--- src/rtl/pa_soc_loader_pkg.sv ---
// pa_soc_loader_pkg: shared constants and state encodings for the UART boot loader
package pa_soc_loader_pkg;
    localparam logic [7:0] LOADER_SYNC = 8'hA5;
    localparam int DEFAULT_BAUD = 115200;
    localparam int DEFAULT_CLK_FREQ_HZ = 50_000_000;
    typedef enum logic [1:0] {RX_IDLE, RX_START, RX_DATA, RX_STOP} rx_state_t;
    typedef enum logic [1:0] {LD_WAIT_SYNC, LD_LOAD, LD_CHECK} ld_state_t;
endpackage

--- src/rtl/pa_soc_uart_rx.sv ---
// pa_soc_uart_rx: 8N1 receiver with input synchronizer, start-bit confirmation and stop-bit check
module pa_soc_uart_rx
    import pa_soc_loader_pkg::*;
#(
    parameter int DIV = 10
) (
    input  logic       clk_i,
    input  logic       rst_n_i,
    input  logic       rxd_i,
    output logic       byte_vld,
    output logic [7:0] rx_byte,
    output logic       frm_err
);
    localparam int CW = $clog2(DIV);
    logic sync1, sync2, prev;
    logic [CW-1:0] cnt;
    logic [2:0] bit_idx;
    logic [7:0] shreg;
    logic tick, fall;
    rx_state_t state, state_nxt;

    assign fall = prev & ~sync2;
    assign tick = (state == RX_START) ? (cnt == CW'(DIV / 2 - 1)) : (cnt == CW'(DIV - 1));
    assign rx_byte = shreg;

    // two-stage synchronizer plus one delay stage for falling-edge detection; idle level is high
    always_ff @(posedge clk_i or negedge rst_n_i) begin
        if (!rst_n_i) begin
            sync1 <= 1'b1;
            sync2 <= 1'b1;
            prev  <= 1'b1;
        end else begin
            sync1 <= rxd_i;
            sync2 <= sync1;
            prev  <= sync2;
        end
    end

    // receiver state register
    always_ff @(posedge clk_i or negedge rst_n_i) begin
        if (!rst_n_i) state <= RX_IDLE;
        else state <= state_nxt;
    end

    // next state: confirm start at half a bit, then 8 data bits and the stop bit one bit apart
    always_comb begin
        state_nxt = state;
        case (state)
            RX_IDLE:  state_nxt = fall ? RX_START : RX_IDLE;
            RX_START: state_nxt = !tick ? RX_START : (sync2 ? RX_IDLE : RX_DATA);
            RX_DATA:  state_nxt = (tick && bit_idx == 3'd7) ? RX_STOP : RX_DATA;
            RX_STOP:  state_nxt = tick ? RX_IDLE : RX_STOP;
            default:  state_nxt = RX_IDLE;
        endcase
    end

    // bit timer, bit index and LSB-first shift register
    always_ff @(posedge clk_i or negedge rst_n_i) begin
        if (!rst_n_i) begin
            cnt     <= '0;
            bit_idx <= '0;
            shreg   <= '0;
        end else begin
            cnt <= (state == RX_IDLE || tick) ? '0 : cnt + 1'b1;
            if (state == RX_START) bit_idx <= '0;
            if (state == RX_DATA && tick) begin
                shreg   <= {sync2, shreg[7:1]};
                bit_idx <= bit_idx + 1'b1;
            end
        end
    end

    // outputs: a valid stop bit delivers the byte, a low stop bit reports a framing error
    always_comb begin
        byte_vld = (state == RX_STOP) && tick && sync2;
        frm_err  = (state == RX_STOP) && tick && !sync2;
    end
endmodule

--- src/rtl/pa_soc_loader.sv ---
// pa_soc_loader: receives a framed image over UART, writes instruction memory and releases the CPU on a good checksum
module pa_soc_loader
    import pa_soc_loader_pkg::*;
#(
    parameter int CLK_FREQ_HZ = DEFAULT_CLK_FREQ_HZ,
    parameter int BAUD        = DEFAULT_BAUD,
    parameter int MEM_DEPTH   = 16,
    parameter int TIMEOUT_CYC = 16 * (CLK_FREQ_HZ / BAUD) * 10,
    parameter bit BOOT_HOLD   = 1'b0
) (
    input  logic       clk_i,
    input  logic       rst_n_i,
    input  logic       rxd_i,
    output logic       mem_we_o,
    output logic [3:0] mem_addr_o,
    output logic [7:0] mem_wdata_o,
    output logic       cpu_rst_n_o,
    output logic       busy_o,
    output logic       done_o,
    output logic       err_o
);
    localparam int DIV = CLK_FREQ_HZ / BAUD;
    logic byte_vld, frm_err;
    logic [7:0] rx_byte;
    ld_state_t state, state_nxt;
    logic [3:0] count, count_d, addr_d;
    logic [7:0] sum, sum_d, wdata_d;
    logic [31:0] tmo, tmo_d;
    logic we_d, done_d, err_d, busy_d, cpu_rst_n_d;
    logic tmo_hit, abort, sync_hit;

    pa_soc_uart_rx #(.DIV(DIV)) u_rx (
        .clk_i    (clk_i),
        .rst_n_i  (rst_n_i),
        .rxd_i    (rxd_i),
        .byte_vld (byte_vld),
        .rx_byte  (rx_byte),
        .frm_err  (frm_err)
    );

    assign tmo_hit  = tmo == 32'(TIMEOUT_CYC);
    assign abort    = (state != LD_WAIT_SYNC) && (frm_err || tmo_hit);
    assign sync_hit = (state == LD_WAIT_SYNC) && byte_vld && (rx_byte == LOADER_SYNC);

    // loader state register
    always_ff @(posedge clk_i or negedge rst_n_i) begin
        if (!rst_n_i) state <= LD_WAIT_SYNC;
        else state <= state_nxt;
    end

    // next state: sync opens a frame, the last data byte moves to checksum, abort or checksum ends it
    always_comb begin
        state_nxt = state;
        case (state)
            LD_WAIT_SYNC: state_nxt = sync_hit ? LD_LOAD : LD_WAIT_SYNC;
            LD_LOAD:      state_nxt = abort ? LD_WAIT_SYNC : ((byte_vld && count == 4'(MEM_DEPTH - 1)) ? LD_CHECK : LD_LOAD);
            LD_CHECK:     state_nxt = (abort || byte_vld) ? LD_WAIT_SYNC : LD_CHECK;
            default:      state_nxt = LD_WAIT_SYNC;
        endcase
    end

    // output and datapath next values; the CPU is only ever released by a matching checksum
    always_comb begin
        we_d        = 1'b0;
        done_d      = 1'b0;
        addr_d      = mem_addr_o;
        wdata_d     = mem_wdata_o;
        err_d       = err_o;
        busy_d      = busy_o;
        cpu_rst_n_d = cpu_rst_n_o;
        count_d     = count;
        sum_d       = sum;
        tmo_d       = (state == LD_WAIT_SYNC) ? '0 : tmo + 1'b1;
        if (sync_hit) begin
            cpu_rst_n_d = 1'b0;
            busy_d      = 1'b1;
            err_d       = 1'b0;
            count_d     = '0;
            sum_d       = '0;
            tmo_d       = '0;
        end else if (abort) begin
            err_d  = 1'b1;
            busy_d = 1'b0;
        end else if (byte_vld && state == LD_LOAD) begin
            we_d    = 1'b1;
            addr_d  = count;
            wdata_d = rx_byte;
            sum_d   = sum + rx_byte;
            count_d = count + 1'b1;
            tmo_d   = '0;
        end else if (byte_vld && state == LD_CHECK) begin
            tmo_d       = '0;
            busy_d      = 1'b0;
            done_d      = rx_byte == sum;
            cpu_rst_n_d = rx_byte == sum;
            err_d       = rx_byte != sum;
        end
    end

    // registered outputs, counters and running checksum
    always_ff @(posedge clk_i or negedge rst_n_i) begin
        if (!rst_n_i) begin
            mem_we_o    <= 1'b0;
            mem_addr_o  <= '0;
            mem_wdata_o <= '0;
            done_o      <= 1'b0;
            err_o       <= 1'b0;
            busy_o      <= 1'b0;
            cpu_rst_n_o <= !BOOT_HOLD;
            count       <= '0;
            sum         <= '0;
            tmo         <= '0;
        end else begin
            mem_we_o    <= we_d;
            mem_addr_o  <= addr_d;
            mem_wdata_o <= wdata_d;
            done_o      <= done_d;
            err_o       <= err_d;
            busy_o      <= busy_d;
            cpu_rst_n_o <= cpu_rst_n_d;
            count       <= count_d;
            sum         <= sum_d;
            tmo         <= tmo_d;
        end
    end
endmodule
--- config.mk ---
export PLATFORM = asap7
export DESIGN_NAME = pa_soc_loader
export DESIGN_NICKNAME = d
export VERILOG_FILES = /design/src/rtl/pa_soc_loader_pkg.sv /design/src/rtl/pa_soc_uart_rx.sv /design/src/rtl/pa_soc_loader.sv
export SDC_FILE = /design/constraint.sdc
export NUM_CORES = 1
export LEC_CHECK = 0
export ABC_AREA = 1
export ABC_CLOCK_PERIOD_IN_PS = 825
export BUFFER_PORTS_ARGS = -buffer_cell BUFx2_ASAP7_75t_R
export CAP_MARGIN = 20
export CORE_MARGIN = 1.5
export CORE_UTILIZATION = 40
export CORNER = TC
export CTS_CLUSTER_SIZE = 14
export DETAILED_ROUTE_END_ITERATION = 8
export GPL_TIMING_DRIVEN = 0
export PLACE_DENSITY = 0.57
export SLEW_MARGIN = 25
export SYNTH_ARGS = -nofsm -noshare
export SYNTH_HDL_FRONTEND = slang
export SYNTH_SLANG_ARGS = --single-unit
--- constraint.sdc ---
# times in ps, capacitances in fF
create_clock -name clk_i -period 825 [get_ports clk_i]
set_input_delay 82.5 -clock clk_i [delete_from_list [all_inputs] [get_ports clk_i]]
set_output_delay 82.5 -clock clk_i [all_outputs]
set_load 1 [all_outputs]
==> flow_metrics.env, run 1 <==
export IMPL_clk_path_buf_depth=2
export IMPL_synth_seq_cells=88
export IMPL_place_congestion=0.5429
export IMPL_crit_top_cell="FAx1"
export IMPL_fin_ws_ps=441.6
export IMPL_rr_startpoint="u_rx.rx_byte[0]"
export IMPL_die_x_um=16.70
export IMPL_start_util=0.4070
export IMPL_vias=4641
export IMPL_h_tree_depth=3
export IMPL_io_buffer_count=19
export IMPL_overflow=0
export IMPL_path_max_fanout=5
export IMPL_io_pin_count=20
export IMPL_fmax_mhz=2608
export IMPL_crit_path_top_delay_cell="DFFASRHQNx1"
export IMPL_endpoint_kind="flop"
export IMPL_grt_max_degree=44
export IMPL_drive_gt1_frac=0.1805
export IMPL_yosys_warnings=1
export IMPL_antenna_left=0
export IMPL_grt_usage=0.05456
export IMPL_cts_tree="done"
export IMPL_grt_pass1_vias=4318
export IMPL_syn_to_final_growth_pct=14.22
export IMPL_tightest_slew_ps=82.01
export IMPL_pre_cts_ws_ps=440.0
export IMPL_core_rowCount=50
export IMPL_syn_inst=541
export IMPL_setup_viol=0
export IMPL_finish_utilization=0.4649
export IMPL_final_setup_tns_ps=0
export IMPL_clock_sinks=88
export IMPL_criticalPathCategory="flop to flop"
export IMPL_fin_crit_sh=0.4648
export IMPL_min_from="rxd_i"
export IMPL_whs_ps=14.17
export IMPL_arrival_ps=431
export IMPL_wl_um=1211
export IMPL_critical_path_required_ps=872
export IMPL_layout_nets=668
export IMPL_start_kind="flop"
export IMPL_postCtsSetupBuffers=0
export IMPL_async_flop_share=1.000
export IMPL_yosysSeqAreaShare=0.4444
export IMPL_p_int_uw=124.2
export IMPL_clkPwrFrac=0.411
export IMPL_slew_headroom=0.7437
export IMPL_cts_clk_slew_worst_paths_ps=28
export IMPL_detailed_place_hpwl_um=891
export IMPL_numCtsBuffers=9
export IMPL_power_switching_uw=68.82
export IMPL_remaining_drc_errors=0
export IMPL_ys_types=38
export IMPL_drv_slew=0
export IMPL_cp_cell_sequence="OR2x2 > FAx1 > INVx1 > FAx1 > FAx1 > INVx1 > FAx1 > FAx1 > XOR2x2 > NAND2x1 > OAI21x1"
export IMPL_hold_violations=0
export IMPL_die_area_um2=278.9
export IMPL_vias_per_cell=6.067
export IMPL_die_height_um=16.70
export IMPL_period_minus_slack_ps=383.4
export IMPL_postCtsHoldBufs=0
export IMPL_pwr_share_seq=0.431
export IMPL_netlist_area_um2=75.07
export IMPL_switching_share=0.3565
export IMPL_post_drt_wl_per_cell_um=1.583
export IMPL_postCtsResizedCells=0
export IMPL_max_cap_violations=0
export IMPL_critPathMaxStageDelay_ps=83
export IMPL_skew_ps=4.854
export IMPL_ys_flop_type="DFFASRHQNx1"
export IMPL_hold_class="input pin to flop"
export IMPL_run_status="completed"
export IMPL_dr_pass1_iters=4
export IMPL_vdd_drop_max_mv=1.003
export IMPL_startpoint="u_rx.rx_byte[0]"
export IMPL_p_comb_frac=0.159
export IMPL_syn_avg_cell_area_um2=0.1388
export IMPL_power_density_nw_per_um2=2251
export IMPL_initialDrtViolationCount=91
export IMPL_power_total_uw=193.0
export IMPL_p_leak_uw=0.06394
export IMPL_diodes=0
export IMPL_clk_latency_ps=66
export IMPL_rsz0062_at_grt="false"
export IMPL_cts_root_buf="BUFx4"
export IMPL_core_um2=184.4
export IMPL_grt_pass1_wl_um=2052
[per-stage QoR]
stage | cell area, µm² | std cells
after detailed placement | 83.97 | 749
after global placement | 83.18 | 747
after floorplan | 78.88 | 628
final | 85.75 | 765
after global routing | 85.75 | 765
after CTS | 85.75 | 765
[placed cells by master (no fill, tap or decap), types with 2 or more instances in the layout]
master / synthesis / layout
TIEHIx1: 1 / 88
OR3x1: 7 / 7
NAND2x1: 74 / 74
AO21x1: 28 / 28
XOR2x2: 6 / 6
BUFx6f: 3 / 3
OR2x2: 6 / 6
XNOR2x2: 6 / 6
INVx1: 87 / 87
FAx1: 5 / 5
NAND2x2: 6 / 6
OAI21x1: 26 / 26
BUFx12f: 2 / 2
DFFASRHQNx1: 88 / 88
NAND3x2: 2 / 2
AOI211x1: 2 / 2
AND2x2: 12 / 12
AND2x4: 2 / 2
AND3x1: 39 / 39
BUFx4: 0 / 10
BUFx3: 4 / 4
NOR2x1: 69 / 69
NAND3x1: 6 / 6
BUFx8: 0 / 2
NOR3x1: 3 / 3
INVx3: 0 / 3
INVx4: 2 / 3
OA21x2: 13 / 13
BUFx2: 4 / 22
AOI21x1: 15 / 15
NOR2x2: 6 / 6
OR4x1: 5 / 5
OA211x2: 4 / 4
[final timing paths]
check                      slack [ps]              to  cells after the start
max                               442          sum[6]                     11
min                                14      u_rx.sync1                      1
max reg2reg                       442          sum[6]                     11
min reg2reg                        44      u_rx.sync2                      1
max in group asynchronous         728      u_rx.sync1                      2
min in group asynchronous          15  mem_wdata_o[3]                      1
[registers in the layout (all words and copies together), names as in the netlist, 2 cells and up]
name          flops
count             4
sum               8
u_rx.state        2
tmo              32
state             2
mem_wdata_o       8
u_rx.rx_byte      8
mem_addr_o        4
u_rx.bit_idx      3
u_rx.cnt          9
[power by group through the flow]
stage,registers (µW),clock network [µW],logic [µW]
floorplan,85.3,0,25.1
global placement,85.7,0,29.2
detailed placement,85.7,0,30.6
CTS,83.2,80.7,30.8
global route,83.4,85.2,32.7
finish,83.1,79.3,30.7
[cell type report]
type | instances | area (µm²)
fillers | 970 | 98.69
multi-input cells | 347 | 35.76
flip-flops and latches | 88 | 33.36
inverters | 91 | 4.184
tie cells | 88 | 3.849
well taps | 100 | 2.916
repair buffers | 21 | 2.172
plain buffers | 14 | 1.720
clock buffers | 12 | 1.473
clock inverters | 4 | 0.3062
[cell usage after synthesis, types with 2 or more instances]
cell type	instances	area (µm²)
DFFASRHQNx1	88	33.36
INVx1	87	3.805
NAND2x1	74	6.474
NOR2x1	69	6.036
AND3x1	39	3.412
AO21x1	28	2.449
OAI21x1	26	3.033
AOI21x1	15	1.750
OA21x2	13	1.327
AND2x2	12	1.050
OR3x1	7	0.6124
NAND2x2	6	0.8748
NAND3x1	6	0.9623
NOR2x2	6	0.8748
OR2x2	6	0.5249
XNOR2x2	6	0.9623
XOR2x2	6	0.9623
FAx1	5	1.021
OR4x1	5	0.5103
BUFx2	4	0.2916
BUFx3	4	0.3499
OA211x2	4	0.4666
BUFx6f	3	0.4374
NOR3x1	3	0.4811
AND2x4	2	0.2916
AOI211x1	2	0.3499
BUFx12f	2	0.5249
INVx4	2	0.1750
NAND3x2	2	0.5832
[layer usage]
layer	wire length, µm	up-vias	track usage
M7	0	-	0
M6	0	0	0
M5	20	2	0.01265
M4	60	27	0.01599
M3	585	131	0.1049
M2	545	2654	0.1327
M1	-	1827	-
[worst max-delay path: cells and delay by family (launching register included)]
| kind | cells | cell delay [ps] |
|---|---|---|
| buf+inv | 2 | 37 |
| xor+xnor | 1 | 43 |
| flops | 1 | 83 |
| simple gates | 2 | 43 |
| compound gates | 1 | 14 |
| fa+ha+maj | 5 | 145 |
[cell families (layout without fill, tap and decap cells)]
kind of cell             after synthesis  count (layout)  share of synthesized area
adder cells (fa/ha/maj)                5               5                    0.01359
buffers and inverters                105             142                    0.07866
XOR/XNOR                              12              12                    0.02564
other                                  1              88                  0.0005826
flip-flops                            88              88                     0.4444
AND/OR/NAND/NOR                      240             240                     0.3088
AO/OA/AOI/OAI                         90              90                     0.1284
(Power assumes the default switching activity.)
==> inputs of run 2 (changes only) <==
--- a/config.mk
+++ b/config.mk
@@ -5,8 +5,8 @@
 export SDC_FILE = /design/constraint.sdc
 export NUM_CORES = 1
 export LEC_CHECK = 0
-export ABC_AREA = 1
-export ABC_CLOCK_PERIOD_IN_PS = 825
+export ABC_AREA = 0
+export ABC_CLOCK_PERIOD_IN_PS = 370
 export BUFFER_PORTS_ARGS = -buffer_cell BUFx2_ASAP7_75t_R
 export CAP_MARGIN = 20
 export CORE_MARGIN = 1.5
==> constraint.sdc (replaced) <==
# times in ps, capacitances in fF
create_clock -name clk_i -period 370 [get_ports clk_i]
set_input_delay 37 -clock clk_i [delete_from_list [all_inputs] [get_ports clk_i]]
set_output_delay 37 -clock clk_i [all_outputs]
set_load 1 [all_outputs]
==> run 2 against run 1 <==
  * The flow now finishes with violations (negative setup slack)
  * Critical endpoint unchanged
  * First-iteration DRC count rose by 38%
  * Sequential share of layout area rose by 2.1 points
  * Combinational power grew to 2.8 times the previous value
  * Design area decreased by 5.1%
  * Critical path type unchanged
  * Die area fell by 8.1%
==> flow_metrics.env, run 2 <==
export IMPL_vdd_drop_max_mv=1.798
export IMPL_rsz0062_at_grt="true"
export IMPL_pre_cts_ws_ps=-66.44
export IMPL_hold_class="input pin to asynchronous set/reset pin"
export IMPL_async_flop_share=1.000
export IMPL_violations="negative setup slack"
export IMPL_yosysMostFrequentCell="DFFASRHQNx1"
export IMPL_ys_flop_type="DFFASRHQNx1"
export IMPL_power_switching_uw=151.0
export IMPL_synthAdderAreaFrac=0.02089
export IMPL_die_height_um=16.01
export IMPL_grt_usage=0.06072
export IMPL_drv_slew=0
export IMPL_initialDrtViolationCount=126
export IMPL_synth_comb_area_leader="simple AND/OR/NAND/NOR gates"
export IMPL_wl_um=1242
export IMPL_io_pin_count=20
export IMPL_core_um2=164.5
export IMPL_cts_tree="done"
export IMPL_io_buffer_count=19
export IMPL_power_total_uw=460.5
export IMPL_synth_largest_area_cell="DFFASRHQNx1"
export IMPL_nFillCells=893
export IMPL_gr_usage_m2=0.1507
export IMPL_synth_compound_area_frac=0.1062
export IMPL_p_comb_frac=0.188
export IMPL_synth_common_cells="DFFASRHQNx1 (88), NAND2x1 (51), INVx1 (49)"
export IMPL_remaining_drc_errors=0
export IMPL_die_x_um=16.01
export IMPL_fin_ws_ps=-50.12
export IMPL_syn_inst=458
export IMPL_start_util=0.4117
export IMPL_netlist_area_um2=67.71
export IMPL_pwr_share_seq=0.421
export IMPL_clk_path_buf_depth=2
export IMPL_fmax_mhz=2380
export IMPL_synth_seq_cells=88
export IMPL_layout_nets=617
export IMPL_dr_pass1_iters=3
export IMPL_detailed_place_hpwl_um=880
export IMPL_fin_crit_sh=1.135
export IMPL_regMostFlops="tmo"
export IMPL_p_int_uw=309.5
export IMPL_grt_use_m3=0.1132
export IMPL_critPathMaxStageDelay_ps=67
export IMPL_yosysSeqAreaShare=0.4927
export IMPL_cts_clk_slew_worst_paths_ps=27
export IMPL_run_status="finished with violations"
export IMPL_startpoint="u_rx.rx_byte[0]"
export IMPL_clk_latency_ps=66
export IMPL_endpoint_kind="flop"
export IMPL_period_minus_slack_ps=420.1
export IMPL_criticalPathCategory="flop to flop"
export IMPL_worst_path_buf_inv=3
export IMPL_grt_max_degree=45
export IMPL_grt_pass1_vias=4215
export IMPL_synthSimpleGateAreaFrac=0.2836
export IMPL_p_leak_uw=0.06624
export IMPL_path_max_fanout=2
export IMPL_layout_common_cells="DFFASRHQNx1 (88), TIEHIx1 (88), NAND2x1 (51)"
export IMPL_start_kind="flop"
export IMPL_grt_pass1_wl_um=2061
export IMPL_yosys_warnings=1
export IMPL_cp_top_family="adder cells"
export IMPL_tightest_slew_ps=85.27
export IMPL_instances_no_fill=706
export IMPL_slew_headroom=0.7335
export IMPL_critical_path_required_ps=418
export IMPL_overflow=0
export IMPL_crit_top_cell="FAx1"
export IMPL_drive_gt1_frac=0.2892
export IMPL_clock_sinks=88
export IMPL_setup_viol=3
export IMPL_cts_root_buf="BUFx4"
export IMPL_die_area_um2=256.3
export IMPL_rr_startpoint="u_rx.rx_byte[0]"
export IMPL_netlist_top_cells_area="DFFASRHQNx1 (49%), NAND2x1 (6.6%), AND3x1 (5.7%), OR3x1 (4.0%), OA21x2 (3.9%)"
export IMPL_numCtsBuffers=9
export IMPL_h_tree_depth=3
export IMPL_crit_path_top_delay_cell="DFFASRHQNx1"
export IMPL_ys_types=30
export IMPL_place_congestion=0.5378
export IMPL_busiest_layer="M2"
export IMPL_skew_ps=4.754
export IMPL_core_rowCount=47
export IMPL_syn_avg_cell_area_um2=0.1478
export IMPL_placed_cells=660
export IMPL_max_cap_violations=0
export IMPL_arrival_ps=469
export IMPL_vias=4562
export IMPL_hold_violations=0
export IMPL_synthXorXnorAreaFrac=0.04500
export IMPL_post_drt_wl_per_cell_um=1.759
export IMPL_reg_top3="tmo (32), u_rx.cnt (9)"
export IMPL_largest_reg_flops=32
export IMPL_cp_cell_sequence="OR2x2 > FAx1 > INVx1 > FAx1 > FAx1 > INVx1 > FAx1 > FAx1 > XNOR2x2 > INVx1 > OA21x2 > OA21x2 > OR2x2"
export IMPL_grt_use_m4=0.01461
export IMPL_power_density_nw_per_um2=5662
export IMPL_antenna_left=0
export IMPL_syn_to_final_growth_pct=20.13
export IMPL_vias_per_cell=6.462
export IMPL_switching_share=0.3279
export IMPL_diodes=0
export IMPL_clkPwrFrac=0.390
export IMPL_synth_top_area_frac=0.4927
[run 2: cell types whose count changed after synthesis, moves of 12 or more]
| cell | before | now |
|---|---|---|
| INVx1 | 87 | 49 |
| NOR2x1 | 69 | 12 |
| NAND2x1 | 74 | 51 |
| AO21x1 | 28 | 7 |
| OR3x1 | 7 | 31 |
| BUFx2 | 4 | 16 |
| OA21x2 | 13 | 26 |
| AND4x1 | 1 | 13 |
[run 2: kinds of logic after synthesis]
kind of cell               count (synthesis)
DFF                                       88
buffers and inverters                     66
and+or+nand+nor                          211
adders and majority gates                  8
xor gates and xnor gates                  19
other                                      1
AOI/OAI and AO/OA                         65
[run 2: per-layer routing]
layer / up-vias / wire, µm
M4: 20 / 69
M2: 2640 / 544
M6: 0 / 0
M3: 161 / 604
M5: 0 / 23
M7: - / 0
M1: 1741 / -
[run 2: path summary, 6_finish.rpt]
path | endpoint | slack (ps) | depth (start not counted)
setup / recovery | sum[6] | -50 | 13
hold / removal | tmo[9] | 17 | 4
setup reg to reg | sum[6] | -50 | 13
hold reg to reg | u_rx.sync2 | 46 | 1
max in group asynchronous | u_rx.sync1 | 282 | 4
min in group clk_i | u_rx.sync1 | 21 | 4
[run 2: stage by stage]
| step | hold WS, ps | util | instance area, µm² | TNS (ps) |
|---|---|---|---|---|
| finish | 16.93 | 0.4946 | 81.34 | -103.3 |
| global route | 14.00 | 0.4946 | 81.34 | -156.0 |
| floorplan | 10.33 | - | 71.54 | -165.9 |
| CTS | 0.6510 | 0.4892 | 80.45 | -528.5 |
| global placement | 42.51 | 0.4601 | 75.67 | -1085 |
| detailed placement | 38.01 | 0.4656 | 76.57 | -1157 |
[run 2: layout make-up]
type | instances | area [µm²] | share of cell area
clock buffer | 13 | 1.677 | 0.02061
tie | 88 | 3.849 | 0.04732
clock inverter | 1 | 0.1021 | 0.001255
timing repair buffer | 55 | 5.293 | 0.06507
sequential | 88 | 33.36 | 0.4101
multi-input combinational | 303 | 31.00 | 0.3811
inverter | 49 | 2.143 | 0.02635
tap | 94 | 2.741 | 0.03370
buffer | 15 | 1.181 | 0.01452
[run 2: repair_timing]
action | 4_1_cts | 5_1_grt
endpoints found under the hold margin | 73 | 1
pin swaps | 11 | 10
hold buffers | 5 | 1
gates resized for setup | 3 | 5
setup buffers | 19 | 9
setup endpoints to repair | 46 | 41
[run 2: worst min-delay path, stage by stage]
cell and delay [ps]:
BUFx2 13, BUFx2 16, BUFx4 26, BUFx2 21
[run 2: power by group through the flow]
stage | clock network, µW | registers [µW] | logic, µW
global route | 191 | 195 | 92.5
detailed placement | 0 | 203 | 73.1
global placement | 0 | 203 | 69.2
finish | 180 | 194 | 86.7
CTS | 183 | 194 | 86.1
floorplan | 0 | 201 | 60.1
==> inputs of run 3 (changes only) <==
--- a/config.mk
+++ b/config.mk
@@ -15,8 +15,11 @@
 export CTS_CLUSTER_SIZE = 14
 export DETAILED_ROUTE_END_ITERATION = 8
 export GPL_TIMING_DRIVEN = 0
+export MAX_ROUTING_LAYER = M5
 export PLACE_DENSITY = 0.57
 export SLEW_MARGIN = 25
 export SYNTH_ARGS = -nofsm -noshare
 export SYNTH_HDL_FRONTEND = slang
+export SYNTH_HIERARCHICAL = 1
+export SYNTH_MINIMUM_KEEP_SIZE = 0
 export SYNTH_SLANG_ARGS = --single-unit
==> run 3 against run 2 <==
  * The run still ends with negative setup slack unresolved
  * Die area is 3.9% higher
  * Synthesized cell count increased by 5.5%
  * First-iteration DRC count up 7.9%
  * Clock skew is 0.12 ps lower
  * Critical endpoint is now count[2]
  * Largest power group unchanged
==> flow_metrics.env, run 3 <==
export IMPL_run_status="finished with violations"
export IMPL_violations="negative setup slack"
export IMPL_diodes=0
export IMPL_start_kind="flop"
export IMPL_rr_startpoint="u_rx/cnt[5]"
export IMPL_detailed_place_hpwl_um=919.9
export IMPL_syn_avg_cell_area_um2=0.1469
export IMPL_wl_um=1352
export IMPL_io_buffer_count=19
export IMPL_yosysMostFrequentCell="DFFASRHQNx1"
export IMPL_initialDrtViolationCount=136
export IMPL_clk_latency_ps=66
export IMPL_wl_m2_um=562
export IMPL_startpoint="u_rx/cnt[5]"
export IMPL_arrival_ps=456
export IMPL_die_height_um=16.32
export IMPL_vias_per_cell=6.600
export IMPL_criticalPathCategory="flop to flop"
export IMPL_pre_cts_ws_ps=-63.39
export IMPL_setup_viol=61
export IMPL_p_leak_uw=0.07708
export IMPL_instances_no_fill=750
export IMPL_synth_largest_area_cell="DFFASRHQNx1"
export IMPL_whs_ps=13.20
export IMPL_drive_gt1_frac=0.3242
export IMPL_io_pin_count=20
export IMPL_cts_tree="done"
export IMPL_grt_max_degree=44
export IMPL_clock_sinks=88
export IMPL_cts_root_buf="BUFx4"
export IMPL_antenna_left=0
export IMPL_yosys_warnings=33
export IMPL_numCtsBuffers=9
export IMPL_netlist_area_um2=70.95
export IMPL_place_congestion=0.5698
export IMPL_synth_common_cells="DFFASRHQNx1 (88), INVx1 (61), AND3x1 (40), NAND2x1 (40), AO21x1 (30)"
export IMPL_post_drt_wl_per_cell_um=1.803
export IMPL_critical_path_required_ps=419
export IMPL_syn_inst=483
export IMPL_layout_nets=654
export IMPL_ys_types=41
export IMPL_drv_slew=0
export IMPL_overflow=0
export IMPL_cp_top_family="simple AND/OR/NAND/NOR gates"
export IMPL_wl_m3_um=695
export IMPL_hold_violations=0
export IMPL_synth_top_area_frac=0.4702
export IMPL_syn_to_final_growth_pct=24.27
export IMPL_synth_seq_cells=88
export IMPL_netlist_top_cells_area="DFFASRHQNx1 (47%), AND3x1 (4.9%), NAND2x1 (4.9%), INVx1 (3.8%), AO21x1 (3.7%)"
export IMPL_hold_class="input pin to asynchronous set/reset pin"
export IMPL_worst_path_buf_inv=4
export IMPL_tightest_slew_ps=74.28
export IMPL_final_setup_tns_ps=-1339
export IMPL_skew_ps=4.632
export IMPL_slew_headroom=0.7679
export IMPL_cp_cell_sequence="INVx1 > AND4x1 > AOI22x1 > OR5x1 > INVx2 > INVx2 > OR3x1 > AO211x2 > BUFx6f > OR3x1 > NAND2x1 > AND3x1"
export IMPL_vdd_drop_max_mv=1.574
export IMPL_ys_flop_type="DFFASRHQNx1"
export IMPL_fin_ws_ps=-36.09
export IMPL_vias=4950
export IMPL_finish_utilization=0.5121
export IMPL_core_rowCount=48
export IMPL_path_max_fanout=5
export IMPL_h_tree_depth=3
export IMPL_max_cap_violations=0
export IMPL_clk_path_buf_depth=2
export IMPL_top_layer_used="M5"
export IMPL_grt_pass1_wl_um=2225
export IMPL_core_um2=172.2
export IMPL_critPathMaxStageDelay_ps=79
export IMPL_power_density_nw_per_um2=4824
export IMPL_remaining_drc_errors=0
export IMPL_rsz0062_at_grt="true"
export IMPL_cts_clk_slew_worst_paths_ps=28
export IMPL_layout_common_cells="DFFASRHQNx1 (88), TIEHIx1 (88), INVx1 (57)"
export IMPL_period_minus_slack_ps=406.1
export IMPL_grt_pass1_vias=4613
export IMPL_crit_path_top_delay_cell="DFFASRHQNx1"
export IMPL_die_x_um=16.32
export IMPL_dr_pass1_iters=4
export IMPL_yosysSeqAreaShare=0.4702
export IMPL_largest_reg_flops=32
export IMPL_async_flop_share=1.000
export IMPL_reg_top3="tmo (32), u_rx/cnt (9)"
export IMPL_regMostFlops="tmo"
export IMPL_die_area_um2=266.2
export IMPL_m4_length_um=73
export IMPL_endpoint_kind="flop"
export IMPL_fmax_mhz=2462
export IMPL_fin_crit_sh=1.098
export IMPL_grt_usage=0.08225
export IMPL_placed_cells=686
export IMPL_start_util=0.4121
[run 3: cell types whose count changed after synthesis, moves of 6 or more]
| cell | previous run | this run |
|---|---|---|
| AO21x1 | 7 | 30 |
| AO221x1 | 0 | 6 |
| INVx1 | 49 | 61 |
| NAND2x1 | 51 | 40 |
| OR4x1 | 11 | 18 |
[run 3: tightest hold or removal path: stages]
cell and delay, ps:
BUFx2 13, BUFx2 16, BUFx4 24, BUFx16f 22
[run 3: metrics by stage]
step,power [µW],cell area (µm²)
after global placement,235.9,79.85
after global routing,442.9,88.17
final,425.3,88.17
after CTS,419.9,86.91
after floorplan,226.6,75.67
after detailed placement,239.5,80.64
[run 3: path summary, 6_finish.rpt]
path	to	slack [ps]	cells after the start
max	count[2]	-36	12
min reg2reg	u_rx/sync2	46	1
max in group asynchronous	u_rx/sync1	273	5
min	mem_addr_o[3]	13	4
min in group clk_i	u_rx/sync1	20	4
max reg2reg	count[2]	-36	12
[run 3: cell families after synthesis]
group	Yosys count	synth area share
compound gates	95	0.1570
flops	88	0.4702
fa+ha+maj	5	0.01130
simple gates	196	0.2596
buf+inv	77	0.05549
xor+xnor	20	0.04521
other cells	2	0.001233
[run 3: timing repair]
action | CTS | global route
endpoints found under the setup margin | 63 | 63
hold endpoints to repair | 17 | 1
resized for setup | 32 | 6
hold buffers | 5 | 1
pin swaps | 17 | 13
cloned | 7 | 0
setup buffers | 24 | 15
[run 3: power by group]
part	total [µW]	internal [µW]	switching [µW]
logic	72.3	36.8	35.4
clock network	173	74.0	99.3
registers	180	171	8.55
total	425	282	143
[run 3: area by class of cell]
type / count / area (µm²)
Clock buffer: 13 / 1.443
Multi-Input combinational cell: 317 / 34.72
Timing Repair Buffer: 69 / 6.984
Sequential cell: 88 / 33.36
Tap cell: 96 / 2.799
Fill cell: 872 / 84.00
Clock inverter: 3 / 0.2916
Inverter: 63 / 2.931
Buffer: 13 / 1.793
Tie cell: 88 / 3.849
[run 3: per-layer routing]
metal / vias up / GRT usage
M4: 22 / 0.01668
M2: 2836 / 0.1427
M7: - / -
M5: 0 / 0.01405
M3: 191 / 0.1328
M1: 1901 / -
M6: 0 / -
